Note: the PDK is modified. The flow below ran on IHP SG13G2 with a modified .lib file, in which the cells' delays, pin capacitances and power were randomly rescaled. The results are therefore not those of the original IHP SG13G2. The other PDK files (.lef, .gds, wire RC) are unchanged.

File: config.mk
export PLATFORM = ihp-sg13g2
export DESIGN_NAME = small_alu_issue
export DESIGN_NICKNAME = d
export VERILOG_FILES = /design/src/rtl/small_alu_issue.sv
export SDC_FILE = /design/constraint.sdc
export NUM_CORES = 1
export LEC_CHECK = 0
export BUFFER_PORTS_ARGS = -buffer_cell sg13g2_buf_2
export CAP_MARGIN = 20
export CORE_MARGIN = 30
export CORE_UTILIZATION = 42
export CTS_BUF_LIST = sg13g2_buf_4 sg13g2_buf_8
export CTS_CLUSTER_DIAMETER = 60
export DETAILED_ROUTE_END_ITERATION = 8
export LIB_FILES = /design/modified/sg13g2_stdcell_typ_1p20V_25C.lib
export PLACE_DENSITY = 0.77
export SETUP_SLACK_MARGIN = 0.2
export SYNTH_ARGS = -nofsm -noshare
export SYNTH_HDL_FRONTEND = slang
export SYNTH_SLANG_ARGS = --single-unit
export TNS_END_PERCENT = 50
File: constraint.sdc
create_clock -name clk -period 0.93 [get_ports clk]
set_clock_uncertainty 0.1 [all_clocks]
set_input_delay 0 -clock clk [delete_from_list [all_inputs] [get_ports clk]]
set_output_delay 0 -clock clk [all_outputs]
set_load 0.02 [all_outputs]
File: src/rtl/small_alu_issue.sv
// small_alu_issue: issue/writeback stage around smallALU with a 4x16 register file,
// one-cycle ALU execute and direct load-immediate-low/high writes.
module small_alu_issue #(
  parameter int          CNT_W   = 16,
  parameter logic [15:0] RST_VAL = 16'h0000
) (
  input  logic              clk,
  input  logic              rst_n,
  input  logic [15:0]       instr,
  input  logic              instr_valid,
  output logic              instr_ready,
  input  logic              flush,
  output logic [3:0][15:0]  alu_R,
  output logic [1:0]        alu_sel1,
  output logic [1:0]        alu_sel2,
  output logic              alu_sig,
  output logic              alu_op,
  input  logic [7:0]        alu_out,
  output logic              wb_valid,
  output logic [1:0]        wb_addr,
  output logic [15:0]       wb_data,
  output logic [CNT_W-1:0]  retired
);
  typedef enum logic {IDLE, EXEC} state_t;
  state_t             state_q;
  logic [3:0][15:0]   rf_q;
  logic [1:0]         rd_q, sel1_q, sel2_q, wb_addr_q;
  logic               sig_q, op_q, wb_valid_q;
  logic [15:0]        wb_data_q;
  logic [CNT_W-1:0]   ret_q;
  logic [1:0]         opc, addr_d;
  logic [15:0]        data_d;
  logic               accept, go_d, wr_d, ret_d;
  assign instr_ready = (state_q == IDLE) && !flush;
  assign alu_R       = rf_q;
  assign alu_sel1    = sel1_q;
  assign alu_sel2    = sel2_q;
  assign alu_sig     = sig_q;
  assign alu_op      = op_q;
  assign wb_valid    = wb_valid_q;
  assign wb_addr     = wb_addr_q;
  assign wb_data     = wb_data_q;
  assign retired     = ret_q;
  // EXEC retires the latched ALU op; IDLE retires loads and NOPs on acceptance
  always_comb begin
    opc    = instr[15:14];
    accept = instr_valid && instr_ready;
    go_d   = accept && opc == 2'b00;
    wr_d   = (state_q == EXEC) ? !flush : accept && (opc == 2'b01 || opc == 2'b10);
    ret_d  = wr_d || (accept && opc == 2'b11);
    addr_d = (state_q == EXEC) ? rd_q : instr[11:10];
    data_d = (state_q == EXEC) ? {8'h00, alu_out} :
             (opc == 2'b01)    ? {8'h00, instr[7:0]} : {instr[7:0], rf_q[addr_d][7:0]};
  end
  always_ff @(posedge clk or negedge rst_n) begin
    if (!rst_n) begin
      state_q    <= IDLE;
      rf_q       <= {4{RST_VAL}};
      rd_q       <= '0;
      sel1_q     <= '0;
      sel2_q     <= '0;
      sig_q      <= 1'b0;
      op_q       <= 1'b0;
      wb_valid_q <= 1'b0;
      wb_addr_q  <= '0;
      wb_data_q  <= '0;
      ret_q      <= '0;
    end else begin
      state_q    <= go_d ? EXEC : IDLE;
      wb_valid_q <= wr_d;
      if (wr_d) begin
        rf_q[addr_d] <= data_d;
        wb_addr_q    <= addr_d;
        wb_data_q    <= data_d;
      end
      if (ret_d) ret_q <= ret_q + CNT_W'(1);
      if (go_d) begin
        rd_q   <= instr[11:10];
        sel1_q <= instr[9:8];
        sel2_q <= instr[7:6];
        op_q   <= instr[13];
        sig_q  <= instr[12];
      end
    end
  end
endmodule

File: ihp-sg13g2_excerpts/config.mk
# From ihp-sg13g2/config.mk (excerpt)
# The design's config.mk overrides what is set with ?=.
export DONT_USE_CELLS += \
sg13g2_lgcp_1 \
sg13g2_sighold \
sg13g2_slgcp_1 \
sg13g2_dfrbp_2
export CORE_MARGIN ?= 17.5
export PLACE_DENSITY ?= 0.65
export MIN_ROUTING_LAYER    ?= Metal2
export MAX_ROUTING_LAYER    ?= Metal5
File: ihp-sg13g2_excerpts/tech.lef
# From ihp-sg13g2/lef/sg13g2_tech.lef (excerpt)
LAYER Metal1
  TYPE ROUTING ;
  DIRECTION HORIZONTAL ;
  PITCH 0.42 ;
  WIDTH 0.16 ;
END Metal1
LAYER Metal2
  TYPE ROUTING ;
  DIRECTION VERTICAL ;
  PITCH 0.48 ;
  WIDTH 0.20 ;
END Metal2
LAYER Metal3
  TYPE ROUTING ;
  DIRECTION HORIZONTAL ;
  PITCH 0.42 ;
  WIDTH 0.20 ;
END Metal3
LAYER Metal4
  TYPE ROUTING ;
  DIRECTION VERTICAL ;
  PITCH 0.48 ;
  WIDTH 0.20 ;
END Metal4
LAYER Metal5
  TYPE ROUTING ;
  DIRECTION HORIZONTAL ;
  PITCH 0.42 ;
  WIDTH 0.20 ;
END Metal5
# From ihp-sg13g2/lef/sg13g2_stdcell.lef (excerpt)
SITE CoreSite
  CLASS CORE ;
  SIZE 0.48 BY 3.78 ;
END CoreSite
File: ihp-sg13g2_excerpts/setRC.tcl
# From ihp-sg13g2/setRC.tcl (excerpt)
# Resistance in kohm and capacitance in pF, per um of wire. Final timing uses extracted values instead.
set_layer_rc -layer Metal2 -resistance 2.53519E-03 -capacitance 1.69121E-04
set_layer_rc -layer Metal3 -resistance 1.54329E-03 -capacitance 1.82832E-04
set_layer_rc -layer Metal4 -resistance 6.31424E-04 -capacitance 1.66454E-04
set_layer_rc -layer Metal5 -resistance 6.84051E-04 -capacitance 8.57431E-05
set_wire_rc -signal -resistance 2.07259E-03 -capacitance 1.73072E-04
set_wire_rc -clock -resistance 2.48603E-03 -capacitance 1.44812E-04
File: ihp-sg13g2_excerpts/modified/cells.lib
/* modified .lib (not the original values) */
/* An excerpt, not the whole library; the values are the modified ones that the flow read. Cells:
   for some kinds of gate, the type with the most instances after synthesis (run 1). It also covers
   part of the worst setup path after layout (run 1). Some of that path's arcs have their delay
   table, with only the index points near the path's slews and loads. Where several tables fit an
   arc's edges, the slowest sets its delay; tables that set no delay on this path are left out. The
   other tables are samples, cut to their first index points. Other cells, attributes and tables are
   omitted. */
/* /design/modified/sg13g2_stdcell_typ_1p20V_25C.lib (modified) */
library (sg13g2_stdcell_typ_1p20V_25C) {
  delay_model : table_lookup;
  capacitive_load_unit (1,pf);
  leakage_power_unit : "1pW";
  time_unit : "1ns";
  voltage_unit : "1V";
  nom_voltage : 1.2;
  power_lut_template (POWER_7x7ds1) {
    variable_1 : input_transition_time;
    variable_2 : total_output_net_capacitance;
  }
  lu_table_template (TIMING_DELAY_7x7ds1) {
    variable_1 : input_net_transition;
    variable_2 : total_output_net_capacitance;
  }
  power_lut_template (passive_POWER_7x1ds1) {
    variable_1 : input_transition_time;
  }
  cell (sg13g2_a21oi_1) {
    area : 9.072;
    pin (Y) {
      direction : "output";
      function : "!((A1*A2)+B1)";
      timing () {
        related_pin : "A2";
        timing_sense : negative_unate;
        timing_type : combinational;
        cell_fall (TIMING_DELAY_7x7ds1) {
          index_1 ("0.0186, 0.0966");
          index_2 ("0.001, 0.0234, 0.039");
          values ( \
            "0.0327948, 0.103682, 0.15169", \
            "0.0543939, 0.131687, 0.180093" \
          );
        }
      }
    }
    pin (A1) {
      direction : "input";
      capacitance : 0.00400851;
    }
    pin (A2) {
      direction : "input";
      capacitance : 0.00405582;
    }
    pin (B1) {
      direction : "input";
      capacitance : 0.00382813;
    }
  }
  cell (sg13g2_a22oi_1) {
    area : 10.8486;
    cell_leakage_power : 169.415;
    pin (Y) {
      direction : "output";
      function : "!((A1*A2)+(B1*B2))";
      timing () {
        related_pin : "A1";
        timing_sense : negative_unate;
        timing_type : combinational;
        when : "(A2 * B1)";
        cell_fall (TIMING_DELAY_7x7ds1) {
          index_1 ("0.0186, 0.0966, 0.174");
          index_2 ("0.001, 0.0234, 0.039");
          values ( \
            "0.0333666, 0.104752, 0.152888", \
            "0.0570647, 0.136282, 0.184729", \
            "0.07235, 0.164339, 0.215226" \
          );
        }
      }
    }
    pin (A1) {
      direction : "input";
      capacitance : 0.0041278;
    }
    pin (A2) {
      direction : "input";
      capacitance : 0.00411727;
    }
    pin (B1) {
      direction : "input";
      capacitance : 0.00404037;
    }
    pin (B2) {
      direction : "input";
      capacitance : 0.00401047;
    }
  }
  cell (sg13g2_and2_1) {
    area : 9.072;
    cell_leakage_power : 216.048;
    pin (X) {
      direction : "output";
      function : "(A*B)";
      timing () {
        related_pin : "A";
        timing_sense : positive_unate;
        timing_type : combinational;
        cell_rise (TIMING_DELAY_7x7ds1) {
          index_1 ("0.0186, 0.0966");
          index_2 ("0.001, 0.0234");
          values ( \
            "0.0338117, 0.0688918", \
            "0.0502285, 0.085805" \
          );
        }
      }
    }
    pin (A) {
      direction : "input";
      capacitance : 0.00292394;
    }
    pin (B) {
      direction : "input";
      capacitance : 0.00291654;
    }
  }
  cell (sg13g2_buf_1) {
    area : 7.2576;
    cell_leakage_power : 95.9758;
    pin (X) {
      direction : "output";
      function : "A";
    }
    pin (A) {
      direction : "input";
      capacitance : 0.00278397;
    }
  }
  cell (sg13g2_buf_4) {
    area : 14.5152;
    pin (X) {
      direction : "output";
      function : "A";
      timing () {
        related_pin : "A";
        timing_sense : positive_unate;
        timing_type : combinational;
        cell_rise (TIMING_DELAY_7x7ds1) {
          index_1 ("0.0186, 0.0966, 0.174, 0.3294");
          index_2 ("0.001, 0.0936");
          values ( \
            "0.0453521, 0.0937421", \
            "0.0720397, 0.121187", \
            "0.0909242, 0.141654", \
            "0.11905, 0.173214" \
          );
        }
      }
    }
    pin (A) {
      direction : "input";
      capacitance : 0.00455364;
    }
  }
  cell (sg13g2_dfrbpq_1) {
    area : 48.9888;
    cell_leakage_power : 781.089;
    pin (Q) {
      direction : "output";
      function : "IQ";
    }
    pin (CLK) {
      direction : "input";
      capacitance : 0.00285277;
      internal_power () {
        rise_power (passive_POWER_7x1ds1) {
          index_1 ("0.0186, 0.0966, 0.174");
          values ( \
            "0.0150236, 0.0144983, 0.0145342" \
          );
        }
      }
    }
    pin (D) {
      direction : "input";
      capacitance : 0.00146221;
    }
    pin (RESET_B) {
      direction : "input";
      capacitance : 0.00523926;
    }
    ff (IQ,IQN) {
      clear : "RESET_B'";
      clocked_on : "CLK";
      next_state : "D";
    }
  }
  cell (sg13g2_dfrbpq_2) {
    area : 50.8032;
    pin (Q) {
      direction : "output";
      function : "IQ";
      timing () {
        related_pin : "CLK";
        timing_sense : non_unate;
        timing_type : rising_edge;
        cell_rise (TIMING_DELAY_7x7ds1) {
          index_1 ("0.0186, 0.0966");
          index_2 ("0.001, 0.0468");
          values ( \
            "0.0971378, 0.138762", \
            "0.118916, 0.160535" \
          );
        }
      }
    }
    pin (CLK) {
      direction : "input";
      capacitance : 0.00286243;
    }
    pin (D) {
      direction : "input";
      capacitance : 0.00146598;
    }
    pin (RESET_B) {
      direction : "input";
      capacitance : 0.00528464;
    }
    ff (IQ,IQN) {
      clear : "RESET_B'";
      clocked_on : "CLK";
      next_state : "D";
    }
  }
  cell (sg13g2_inv_1) {
    area : 5.4432;
    cell_leakage_power : 55.4428;
    pin (Y) {
      direction : "output";
      function : "!(A)";
      timing () {
        related_pin : "A";
        timing_sense : negative_unate;
        timing_type : combinational;
        cell_rise (TIMING_DELAY_7x7ds1) {
          index_1 ("0.0186, 0.0966, 0.174");
          index_2 ("0.001, 0.0234");
          values ( \
            "0.0111049, 0.0458443", \
            "0.02151, 0.0687847", \
            "0.026708, 0.0869562" \
          );
        }
      }
    }
    pin (A) {
      direction : "input";
      capacitance : 0.00249468;
    }
  }
  cell (sg13g2_mux2_1) {
    area : 18.144;
    cell_leakage_power : 354.728;
    pin (X) {
      direction : "output";
      function : "(!S*A0)+(S*A1)";
      timing () {
        related_pin : "A0";
        timing_sense : positive_unate;
        timing_type : combinational;
        cell_rise (TIMING_DELAY_7x7ds1) {
          index_1 ("0.0186, 0.0966, 0.174");
          index_2 ("0.001, 0.0234");
          values ( \
            "0.0590995, 0.111927", \
            "0.0856657, 0.138743", \
            "0.103744, 0.157489" \
          );
        }
      }
      internal_power () {
        related_pin : "S";
        rise_power (POWER_7x7ds1) {
          index_1 ("0.0186, 0.0966, 0.174");
          index_2 ("0.001, 0.0234, 0.039");
          values ( \
            "0.00780602, 0.00813334, 0.00815699", \
            "0.00772747, 0.00803819, 0.00808841", \
            "0.00770064, 0.00795047, 0.00800344" \
          );
        }
      }
    }
    pin (A0) {
      direction : "input";
      capacitance : 0.00347569;
    }
    pin (A1) {
      direction : "input";
      capacitance : 0.00360576;
    }
    pin (S) {
      direction : "input";
      capacitance : 0.00631289;
    }
  }
  cell (sg13g2_nand2_1) {
    area : 7.2576;
    cell_leakage_power : 108.869;
    pin (Y) {
      direction : "output";
      function : "!(A*B)";
      timing () {
        related_pin : "A";
        timing_sense : negative_unate;
        timing_type : combinational;
        cell_rise (TIMING_DELAY_7x7ds1) {
          index_1 ("0.0186, 0.0966, 0.174");
          index_2 ("0.001, 0.0234, 0.039");
          values ( \
            "0.0211277, 0.0807801, 0.120989", \
            "0.0406462, 0.120447, 0.162091", \
            "0.0503867, 0.151876, 0.198494" \
          );
        }
      }
    }
    pin (A) {
      direction : "input";
      capacitance : 0.00328996;
    }
    pin (B) {
      direction : "input";
      capacitance : 0.00339506;
    }
  }
  cell (sg13g2_nor2_1) {
    area : 7.2576;
    cell_leakage_power : 92.8743;
    pin (Y) {
      direction : "output";
      function : "!(A+B)";
    }
    pin (A) {
      direction : "input";
      capacitance : 0.00352719;
    }
    pin (B) {
      direction : "input";
      capacitance : 0.00338611;
    }
  }
  cell (sg13g2_nor2b_2) {
    area : 12.7008;
    pin (Y) {
      direction : "output";
      function : "!(A+!B_N)";
      timing () {
        related_pin : "B_N";
        timing_sense : positive_unate;
        timing_type : combinational;
        cell_rise (TIMING_DELAY_7x7ds1) {
          index_1 ("0.0186, 0.0966, 0.174");
          index_2 ("0.001, 0.0468");
          values ( \
            "0.0667737, 0.181885", \
            "0.0990964, 0.214308", \
            "0.120556, 0.236441" \
          );
        }
      }
    }
    pin (A) {
      direction : "input";
      capacitance : 0.00657911;
    }
    pin (B_N) {
      direction : "input";
      capacitance : 0.00310935;
    }
  }
  cell (sg13g2_nor3_2) {
    area : 16.3296;
    pin (Y) {
      direction : "output";
      function : "!(A+B+C)";
      timing () {
        related_pin : "C";
        timing_sense : negative_unate;
        timing_type : combinational;
        cell_rise (TIMING_DELAY_7x7ds1) {
          index_1 ("0.0186, 0.0966");
          index_2 ("0.001, 0.0468");
          values ( \
            "0.0393532, 0.215497", \
            "0.0590983, 0.240413" \
          );
        }
      }
    }
    pin (A) {
      direction : "input";
      capacitance : 0.00668124;
    }
    pin (B) {
      direction : "input";
      capacitance : 0.00667209;
    }
    pin (C) {
      direction : "input";
      capacitance : 0.00646335;
    }
  }
  cell (sg13g2_o21ai_1) {
    area : 9.072;
    cell_leakage_power : 103.845;
    pin (Y) {
      direction : "output";
      function : "!((A1+A2)*B1)";
      timing () {
        related_pin : "A1";
        timing_sense : negative_unate;
        timing_type : combinational;
        cell_rise (TIMING_DELAY_7x7ds1) {
          index_1 ("0.0186, 0.0966");
          index_2 ("0.001, 0.0234");
          values ( \
            "0.05481, 0.183374", \
            "0.0781856, 0.209946" \
          );
        }
      }
      internal_power () {
        related_pin : "B1";
        rise_power (POWER_7x7ds1) {
          index_1 ("0.0186, 0.0966");
          index_2 ("0.001, 0.0234, 0.039");
          values ( \
            "0.0021922, 0.00285698, 0.00284711", \
            "0.00199367, 0.00255146, 0.0026019" \
          );
        }
      }
    }
    pin (A1) {
      direction : "input";
      capacitance : 0.00357384;
    }
    pin (A2) {
      direction : "input";
      capacitance : 0.00354104;
    }
    pin (B1) {
      direction : "input";
      capacitance : 0.00340221;
    }
  }
  cell (sg13g2_or2_1) {
    area : 9.072;
    cell_leakage_power : 112.597;
    pin (X) {
      direction : "output";
      function : "(A+B)";
      timing () {
        related_pin : "A";
        timing_sense : positive_unate;
        timing_type : combinational;
        cell_rise (TIMING_DELAY_7x7ds1) {
          index_1 ("0.0186, 0.0966, 0.174");
          index_2 ("0.001, 0.0234, 0.039");
          values ( \
            "0.032129, 0.0697344, 0.0944912", \
            "0.0533123, 0.091216, 0.116003", \
            "0.0669733, 0.105372, 0.130136" \
          );
        }
      }
    }
    pin (A) {
      direction : "input";
      capacitance : 0.00330813;
    }
    pin (B) {
      direction : "input";
      capacitance : 0.00307814;
    }
  }
  cell (sg13g2_xnor2_1) {
    area : 14.5152;
    cell_leakage_power : 165.552;
    pin (Y) {
      direction : "output";
      function : "!(A^B)";
      timing () {
        related_pin : "A";
        timing_sense : non_unate;
        timing_type : combinational;
        cell_rise (TIMING_DELAY_7x7ds1) {
          index_1 ("0.0186, 0.0966, 0.174");
          index_2 ("0.001, 0.0234");
          values ( \
            "0.0348135, 0.119306", \
            "0.0524402, 0.139893", \
            "0.0633902, 0.157675" \
          );
        }
      }
    }
    pin (A) {
      direction : "input";
      capacitance : 0.00522826;
    }
    pin (B) {
      direction : "input";
      capacitance : 0.00473213;
    }
  }
}
(results with the modified .lib)
Use of the excerpt's cells after synthesis (run 1)
Cells by type: dfrbpq_1 (number 108, area 5290.8 µm²); mux2_1 (number 62, area 1124.9 µm²); o21ai_1 (number 33, area 299.4 µm²); nor2_1 (number 19, area 137.9 µm²); a22oi_1 (number 17, area 184.4 µm²); nand2_1 (number 17, area 123.4 µm²); a21oi_1 (number 13, area 117.9 µm²); xnor2_1 (number 12, area 174.2 µm²); inv_1 (number 12, area 65.3 µm²); and2_1 (number 10, area 90.7 µm²); buf_1 (number 7, area 50.8 µm²); nor3_2 (number 4, area 65.3 µm²); buf_4 (number 2, area 29.0 µm²); nor2b_2 (number 2, area 25.4 µm²); or2_1 (number 1, area 9.1 µm²); other types (18) (number 75, area 851.0 µm²); all cells (number 394, area 8639.5 µm²).

Slew, load and delay along the final worst setup path (run 1)
Loads are pin plus wire capacitance. Wire resistance can move a delay away from a plain table lookup.

Path type: register to register. Clock arrival at the launching flip-flop: 0.1465 ns.

Arc by arc: dfrbpq_2 (arc CLK to Q, transitions rise to rise, wire delay to the input 0.0000 ns, input transition 0.0226 ns, fanout 6, load 0.0402 pF, arc delay 0.1336 ns); nor2b_2 (arc B_N to Y, transitions rise to rise, wire delay to the input 0.0004 ns, input transition 0.0531 ns, fanout 2, load 0.0118 pF, arc delay 0.1082 ns); a22oi_1 (arc A1 to Y, transitions rise to fall, wire delay to the input 0.0001 ns, input transition 0.0561 ns, fanout 2, load 0.0141 pF, arc delay 0.0885 ns); nor3_2 (arc C to Y, transitions fall to rise, wire delay to the input 0.0002 ns, input transition 0.0796 ns, fanout 3, load 0.0192 pF, arc delay 0.1262 ns); buf_4 (arc A to X, transitions rise to rise, wire delay to the input 0.0002 ns, input transition 0.1316 ns, fanout 8, load 0.0656 pF, arc delay 0.1142 ns); nor2b_2 (arc B_N to Y, transitions rise to rise, wire delay to the input 0.0011 ns, input transition 0.0527 ns, fanout 1, load 0.0052 pF, arc delay 0.0915 ns); a21oi_1 (arc A2 to Y, transitions rise to fall, wire delay to the input 0.0000 ns, input transition 0.0388 ns, fanout 1, load 0.0045 pF, arc delay 0.0497 ns).

Data arrival time: 0.8606 ns. Data required time: 0.9069 ns. Path slack: 0.0463 ns.

(results with the modified .lib)
==> results of run 1 <==
timing repair:
item,CTS,global route
endpoints found under the setup margin,103,105
endpoints found under the hold margin,63,4
setup buffers,34,8
gates resized for setup,30,26
hold buffers,18,1
pin swaps,19,27
logic make-up after synthesis:
family          after synthesis
flops                       108
simple gates                103
compound gates               76
mux                          62
buf+inv                      28
xor+xnor                     17
routing by layer:
layer,vias to the layer above,GRT usage
Metal2,1887,0.171
Metal5,-,0
Metal1,2045,-
Metal4,0,0.000526
Metal3,77,0.113
critical path: stages (launching register included):
cell      delay, ns
dfrbpq_2       0.13
nor2b_2        0.11
a22oi_1        0.09
nor3_2         0.13
buf_4          0.11
nor2b_2        0.09
a21oi_1        0.05
flip-flops by register name, indices dropped and copies added, names as in the netlist:
register,flops
alu_R,64
retired,16
wb_data,16
alu_sel1,2
alu_sel2,2
rd_q,2
wb_addr,2
alu_op,1
alu_sig,1
state_q,1
wb_valid,1
path summary, 6_finish.rpt:
path	depth (start not counted)	slack, ns	end	startpoint
min	4	0.02	state_q$_DFF_PN0_	instr_valid
max	6	0.05	alu_R[20]$_DFFE_PN0P_	state_q$_DFF_PN0_
min reg2reg	1	0.06	retired[15]$_DFFE_PN0P_	retired[15]$_DFFE_PN0P_
max in group asynchronous	4	0.28	alu_sel2[0]$_DFFE_PN0P_	rst_n
max reg2reg	6	0.05	alu_R[20]$_DFFE_PN0P_	state_q$_DFF_PN0_
min in group asynchronous	2	0.13	retired[15]$_DFFE_PN0P_	rst_n
power by group:
group | switching (W) | internal (W) | total, W
clock | 0.00122 | 0.00109 | 0.00230
combinational | 0.00190 | 0.00131 | 0.00322
sequential | 0.000702 | 0.0110 | 0.0117
cell usage in the layout, fill, tap and decap left out, types with 8 or more instances in the layout:
cell type	Yosys	layout
a221oi_1	8	8
a22oi_1	17	17
and2_1	10	9
buf_1	7	69
buf_2	4	159
buf_8	2	27
dfrbpq_1	108	103
dlygate4sd3_1	0	19
inv_1	12	26
mux2_1	62	62
nand2_1	17	13
nand2b_1	14	14
nand3_1	10	10
nor2_1	19	18
o21ai_1	33	33
xnor2_1	12	12
area by class of cell:
cell class / instances / area share
sequential: 108 / 0.453
inverter: 13 / 0.00667
clock buffer: 17 / 0.0343
timing repair buffer: 264 / 0.224
clock inverter: 15 / 0.00698
multi-input combinational: 258 / 0.275
Yosys cell counts (2+ instances only):
master / count
buf_2: 4
nor2b_1: 9
nand2b_1: 14
buf_4: 2
nor4_1: 2
and2_1: 10
nor2_1: 19
a21oi_1: 13
nand3_1: 10
buf_8: 2
nor2b_2: 2
dfrbpq_1: 108
buf_1: 7
nand3b_1: 2
inv_1: 12
nor3_1: 4
xor2_1: 5
a221oi_1: 8
nor3_2: 4
a21o_1: 4
mux2_1: 62
and3_1: 2
nand2_1: 17
a22oi_1: 17
o21ai_1: 33
xnor2_1: 12
nand4_1: 4
metrics by stage:
step                      hold slack, ns  cells   util
after floorplan                  -0.0437    394      -
after global placement            0.0253    582  0.515
after detailed placement          0.0262    582  0.515
after CTS                        -0.0421    666  0.574
after global routing              0.0166    675  0.585
final                             0.0220    675  0.585
==> results.cfg, run 1 <==
[placement]
pre_cts_slack_ns = -0.0268
place.gp.congestion = 0.553
place_area_sq_um = 10300
dp_hpwl_um = 17200
io_buffers = 133

[die]
dieArea_sq_um = 41400
fp-row-count = 37
die_w_um = 203
pin_count = 134
taps = 0
core_sq_um = 20000
start_util = 0.432
fp.dieH_um = 203

[drt]
vias_per_cell = 5.94
metal4_wirelength_um = 360
metal3WireLength_um = 9940
vias = 4009
drt_wl_total_um = 22100
wl_per_cell_um = 32.7
first_pass_iters = 4
drtAntennaViolNets = 0
remaining_drc_errors = 0
wl_metal2_um = 11800
maxUsedRoutingLayer = Metal4
drt_iter0_markers = 177

[cells_and_area]
regArea_sq_um = 5300
fin_area_sq_um = 11700
final.fill_count = 1044
diodes = 0
drive_gt1_frac = 0.344
area_delta_synth_final_pct = 35.4
multi_input_area_sq_um = 3220
fin_nets = 690

[cts]
cts_root_buffer = buf_8
cts_buffers = 17
htreeDepth = 4
clockBufferDepth = 2
cts_tree = built
cts.reportedPaths.clkPinSlew_ns = 0.02
cts.sinks = 108
clk_latency_ns = 0.15

[global_route]
track_usage = 0.0695
antenna_found_initial = 0
grt_overflow = 0
grt_pass1_wl_um = 32300
first_global_vias = 4216
grt_max_degree = 17

[worst_setup_path]
crit_path_start_kind = register
critPathArrivalTime_ns = 0.86
criticalPathCategory = reg -> reg
worst-path-max-fanout = 8
end_kind = register
worstPathRequired_ns = 0.91

[power_and_ir_drop]
peakVddDrop_mv = 36.8
p_leak_nw = 694
power_w = 0.0172
power_density_nw_per_um2 = 1470

[yosys]
syn_area_sq_um = 8640
synth.top_cell.area_share = 0.612
synth_seq_cells = 108
syn_avg_cell_area_sq_um = 21.9
syn_inst = 394
ys_seq_area_frac = 0.612
yosysWarningCount = 1
synth_ff_type = dfrbpq_1
synth_compound_area_frac = 0.0907
synth.mux.area_fraction = 0.130
ys_types = 33
yosys.area.top_type = dfrbpq_1
synthXorXnorAreaFrac = 0.0286
synthSimpleGateAreaFrac = 0.110
synth_area_leaders = dfrbpq_1 61%, mux2_1 13%, o21ai_1 3.5%, a22oi_1 2.1%, xnor2_1 2.0%
synth.net_count = 422
synth_comb_area_leader = multiplexers

[hold_path]
min-delay-path-class = in -> reg

[sta]
tightestPinTransition_ns = 0.210
finalSetupTns_ns = 0
min_period_ns = 0.884
fin_ws_ns = 0.0463
slew_headroom = 0.916
maxSlewViolCount = 0
setup_viol = 0
drv_fanout = 1
rsz0062_at_grt = true
fin_crit_sh = 0.950
finalHoldViolCount = 0
fmax_mhz = 1130

[job]
cap_violations = 0

[run_status]
status = finished with violations
violations = max-fanout violations
Note: power is estimated with default switching activity, not from simulation.
==> run 2: changes to the inputs <==
--- a/config.mk
+++ b/config.mk
@@ -5,6 +5,7 @@
 export SDC_FILE = /design/constraint.sdc
 export NUM_CORES = 1
 export LEC_CHECK = 0
+export ABC_AREA = 1
 export BUFFER_PORTS_ARGS = -buffer_cell sg13g2_buf_2
 export CAP_MARGIN = 20
 export CORE_MARGIN = 30
@@ -13,7 +14,7 @@
 export CTS_CLUSTER_DIAMETER = 60
 export DETAILED_ROUTE_END_ITERATION = 8
 export LIB_FILES = /design/modified/sg13g2_stdcell_typ_1p20V_25C.lib
-export PLACE_DENSITY = 0.77
+export PLACE_DENSITY = 0.78
 export SETUP_SLACK_MARGIN = 0.2
 export SYNTH_ARGS = -nofsm -noshare
 export SYNTH_HDL_FRONTEND = slang
(results with the modified .lib)
==> run 2 against run 1 <==
The flow finishes with violations (max-fanout violations, negative setup slack). Synthesized cell count is 19% higher. Sequential share of layout area is 2.8 points lower. Sequential cell count is the same. Combinational power is 6.5% higher. Register-to-register slack worse by 0.18 ns. Final cell count up 15%. Die area fell by 1.9%. Critical path depth is 7 higher. Non-clock buffer count is 30 higher. Clock-buffer cell count unchanged. Setup slack lost 0.18 ns. Critical path type unchanged. Critical endpoint is now alu_R[48]$_DFFE_PN0P_.
==> results.cfg, run 2 <==
[run_status]
status = finished with violations
violations = max-fanout violations, negative setup slack

[sta]
setup_viol = 87
finalHoldViolCount = 0
fin_ws_ns = -0.138
maxSlewViolCount = 0
fmax_mhz = 936
finalSetupTns_ns = -7.55
tightestPinTransition_ns = 0.173
min_period_ns = 1.07
slew_headroom = 0.931
fin_crit_sh = 1.15
drv_fanout = 1
rsz0062_at_grt = true

[die]
fp.dieH_um = 202
dieArea_sq_um = 40600
fp-row-count = 37
start_util = 0.426
taps = 0
pin_count = 134
die_w_um = 202
core_sq_um = 19700

[cells_and_area]
diodes = 0
final.fill_count = 954
layout.cells.non_filler = 779
area_delta_synth_final_pct = 48.1
drive_gt1_frac = 0.416
final_cell_mix = 164 x buf_2, 107 x dfrbpq_1, 68 x buf_1, 52 x buf_8, 48 x a21oi_1
layout_commonest_cell = buf_2
fin_nets = 794
fin_area_sq_um = 12500
largest_reg_flops = 64

[placement]
place.gp.congestion = 0.536
dp.cells = 673
dp_hpwl_um = 17300
pre_cts_slack_ns = -0.0540
io_buffers = 133
place_area_sq_um = 10400

[cts]
clockBufferDepth = 2
clk_latency_ns = 0.15
cts_root_buffer = buf_8
cts.reportedPaths.clkPinSlew_ns = 0.02
cts_buffers = 17
cts.sinks = 108
cts_tree = built
htreeDepth = 4

[power_and_ir_drop]
p_int_w = 0.0131
seq_power_share = 0.662
switchingPower_w = 0.00400
peakVddDrop_mv = 13.8
power_density_nw_per_um2 = 1370
p_leak_nw = 645
power_w = 0.0171
comb_power_share = 0.201
clkPwrFrac = 0.136
p_sw_frac = 0.234

[yosys]
syn_area_sq_um = 8410
synth_ff_type = dfrbpq_1
synth_seq_cells = 108
post-synth-top-count-cell = dfrbpq_1
synth.net_count = 498
yosysWarningCount = 1
ys_types = 24
ys_seq_area_frac = 0.629
syn_inst = 470
syn_avg_cell_area_sq_um = 17.9
synth.top_cell.area_share = 0.629
yosys.area.top_type = dfrbpq_1
synth_area_leaders = dfrbpq_1 63%, a21oi_1 6.5%, nor2_1 5.7%, nand2_1 5.0%, o21ai_1 4.1%
ys_top_cells_by_count = 108 x dfrbpq_1, 66 x nor2_1, 60 x a21oi_1

[worst_setup_path]
worst_path_max_delay_cell = o21ai_1
crit_path_cell_trace = nor2_2 > and2_2 > inv_2 > o21ai_1 > nand2_2 > inv_2 > nand2_2 > buf_2 > nor2_2 > buf_8 > buf_1 > nor2_1 > a21oi_1
cp_top_family = simple AND/OR/NAND/NOR gates
criticalPathCategory = reg -> reg
slowest_delay_ns = 0.13
end_kind = register
crit_path_start_kind = register
critPathArrivalTime_ns = 1.05
worstPathRequired_ns = 0.91
worst-path-max-fanout = 7
path_buf_inv = 5

[global_route]
grt_pass1_wl_um = 33900
grt_overflow = 0
first_global_vias = 4464
antenna_found_initial = 0
track_usage = 0.0771
grt_max_degree = 17

[job]
cap_violations = 0

[drt]
metal4_wirelength_um = 1940
remaining_drc_errors = 0
metal3WireLength_um = 9530
wl_metal2_um = 13200
drt_iter0_markers = 315
wl_per_cell_um = 31.6
first_pass_iters = 5
drt_wl_total_um = 24600
drtAntennaViolNets = 0
vias = 4562
vias_per_cell = 5.86

[hold_path]
min-delay-path-class = in -> reg
==> run 2: cell types whose count changed after synthesis, moves of 8 or more <==
cell and change:
nor2_2 +8, and2_1 +13, inv_1 +22, a221oi_1 -8, a21oi_1 +47, mux2_1 -57
nor2_1 +47, nand2_1 +41, nand2b_1 -13
==> run 2: per-stage QoR <==
stage | utilization | hold slack [ns]
final | 0.631 | 0.00868
after global placement | 0.527 | 0.0296
after CTS | 0.606 | 0.00104
after detailed placement | 0.527 | 0.0263
after global routing | 0.631 | 0.00382
after floorplan | - | -0.0656
==> run 2: layout make-up <==
type | count | area [sq um] | area share
repair buffers | 294 | 3350 | 0.269
multi-input cells | 310 | 3110 | 0.249
flip-flops and latches | 108 | 5290 | 0.425
clock buffers | 17 | 401 | 0.0322
clock inverters | 15 | 81.6 | 0.00655
inverters | 35 | 229 | 0.0183
==> run 2: worst paths after layout <==
path,start,to,slack [ns],cells after the start
setup reg to reg,state_q$_DFF_PN0_,alu_R[48]$_DFFE_PN0P_,-0.14,13
min in group asynchronous,rst_n,retired[12]$_DFFE_PN0P_,0.23,3
setup / recovery,state_q$_DFF_PN0_,alu_R[48]$_DFFE_PN0P_,-0.14,13
hold / removal,alu_out[7],alu_R[23]$_DFFE_PN0P_,0.009,5
hold reg to reg,retired[4]$_DFFE_PN0P_,retired[4]$_DFFE_PN0P_,0.06,1
max in group asynchronous,rst_n,alu_R[47]$_DFFE_PN0P_,0.31,4
==> run 2: kinds of logic (layout without fill, tap and decap cells) <==
| family | after synthesis | after routing | synth area share |
|---|---|---|---|
| xor gates and xnor gates | 14 | 14 | 0.0242 |
| AOI/OAI and AO/OA | 109 | 109 | 0.120 |
| and+or+nand+nor | 182 | 182 | 0.176 |
| DFF | 108 | 108 | 0.629 |
| buffers and inverters | 52 | 361 | 0.0401 |
| muxes | 5 | 5 | 0.0108 |
==> run 2: layer usage <==
metal / vias up / GRT usage / share of wire
Metal5: - / 0 / 0
Metal4: 0 / 0.00633 / 0.079
Metal1: 2239 / - / -
Metal3: 203 / 0.110 / 0.39
Metal2: 2120 / 0.204 / 0.53
==> run 2: power by group through the flow <==
stage	sequential (W)	combinational, W	clock (W)
after floorplan	0.0118	0.000955	0
after global placement	0.0112	0.00295	0
after detailed placement	0.0113	0.00302	0
after CTS	0.0113	0.00327	0.00235
after global routing	0.0114	0.00373	0.00252
final	0.0113	0.00343	0.00233
==> run 2: repair_timing <==
item / in CTS / in global routing
hold buffers: 16 / 0
resized for setup: 89 / 67
hold endpoints to repair: 41 / 0
endpoints found under the setup margin: 97 / 109
setup buffers: 41 / 17
pin swaps: 20 / 19
==> run 2: worst reg2reg max path, stage delays in order (launching register included) <==
cell,delay [ns]
dfrbpq_2,0.12
nor2_2,0.06
and2_2,0.06
inv_2,0.01
o21ai_1,0.13
nand2_2,0.09
inv_2,0.04
nand2_2,0.06
buf_2,0.05
nor2_2,0.05
buf_8,0.08
buf_1,0.06
nor2_1,0.04
a21oi_1,0.04
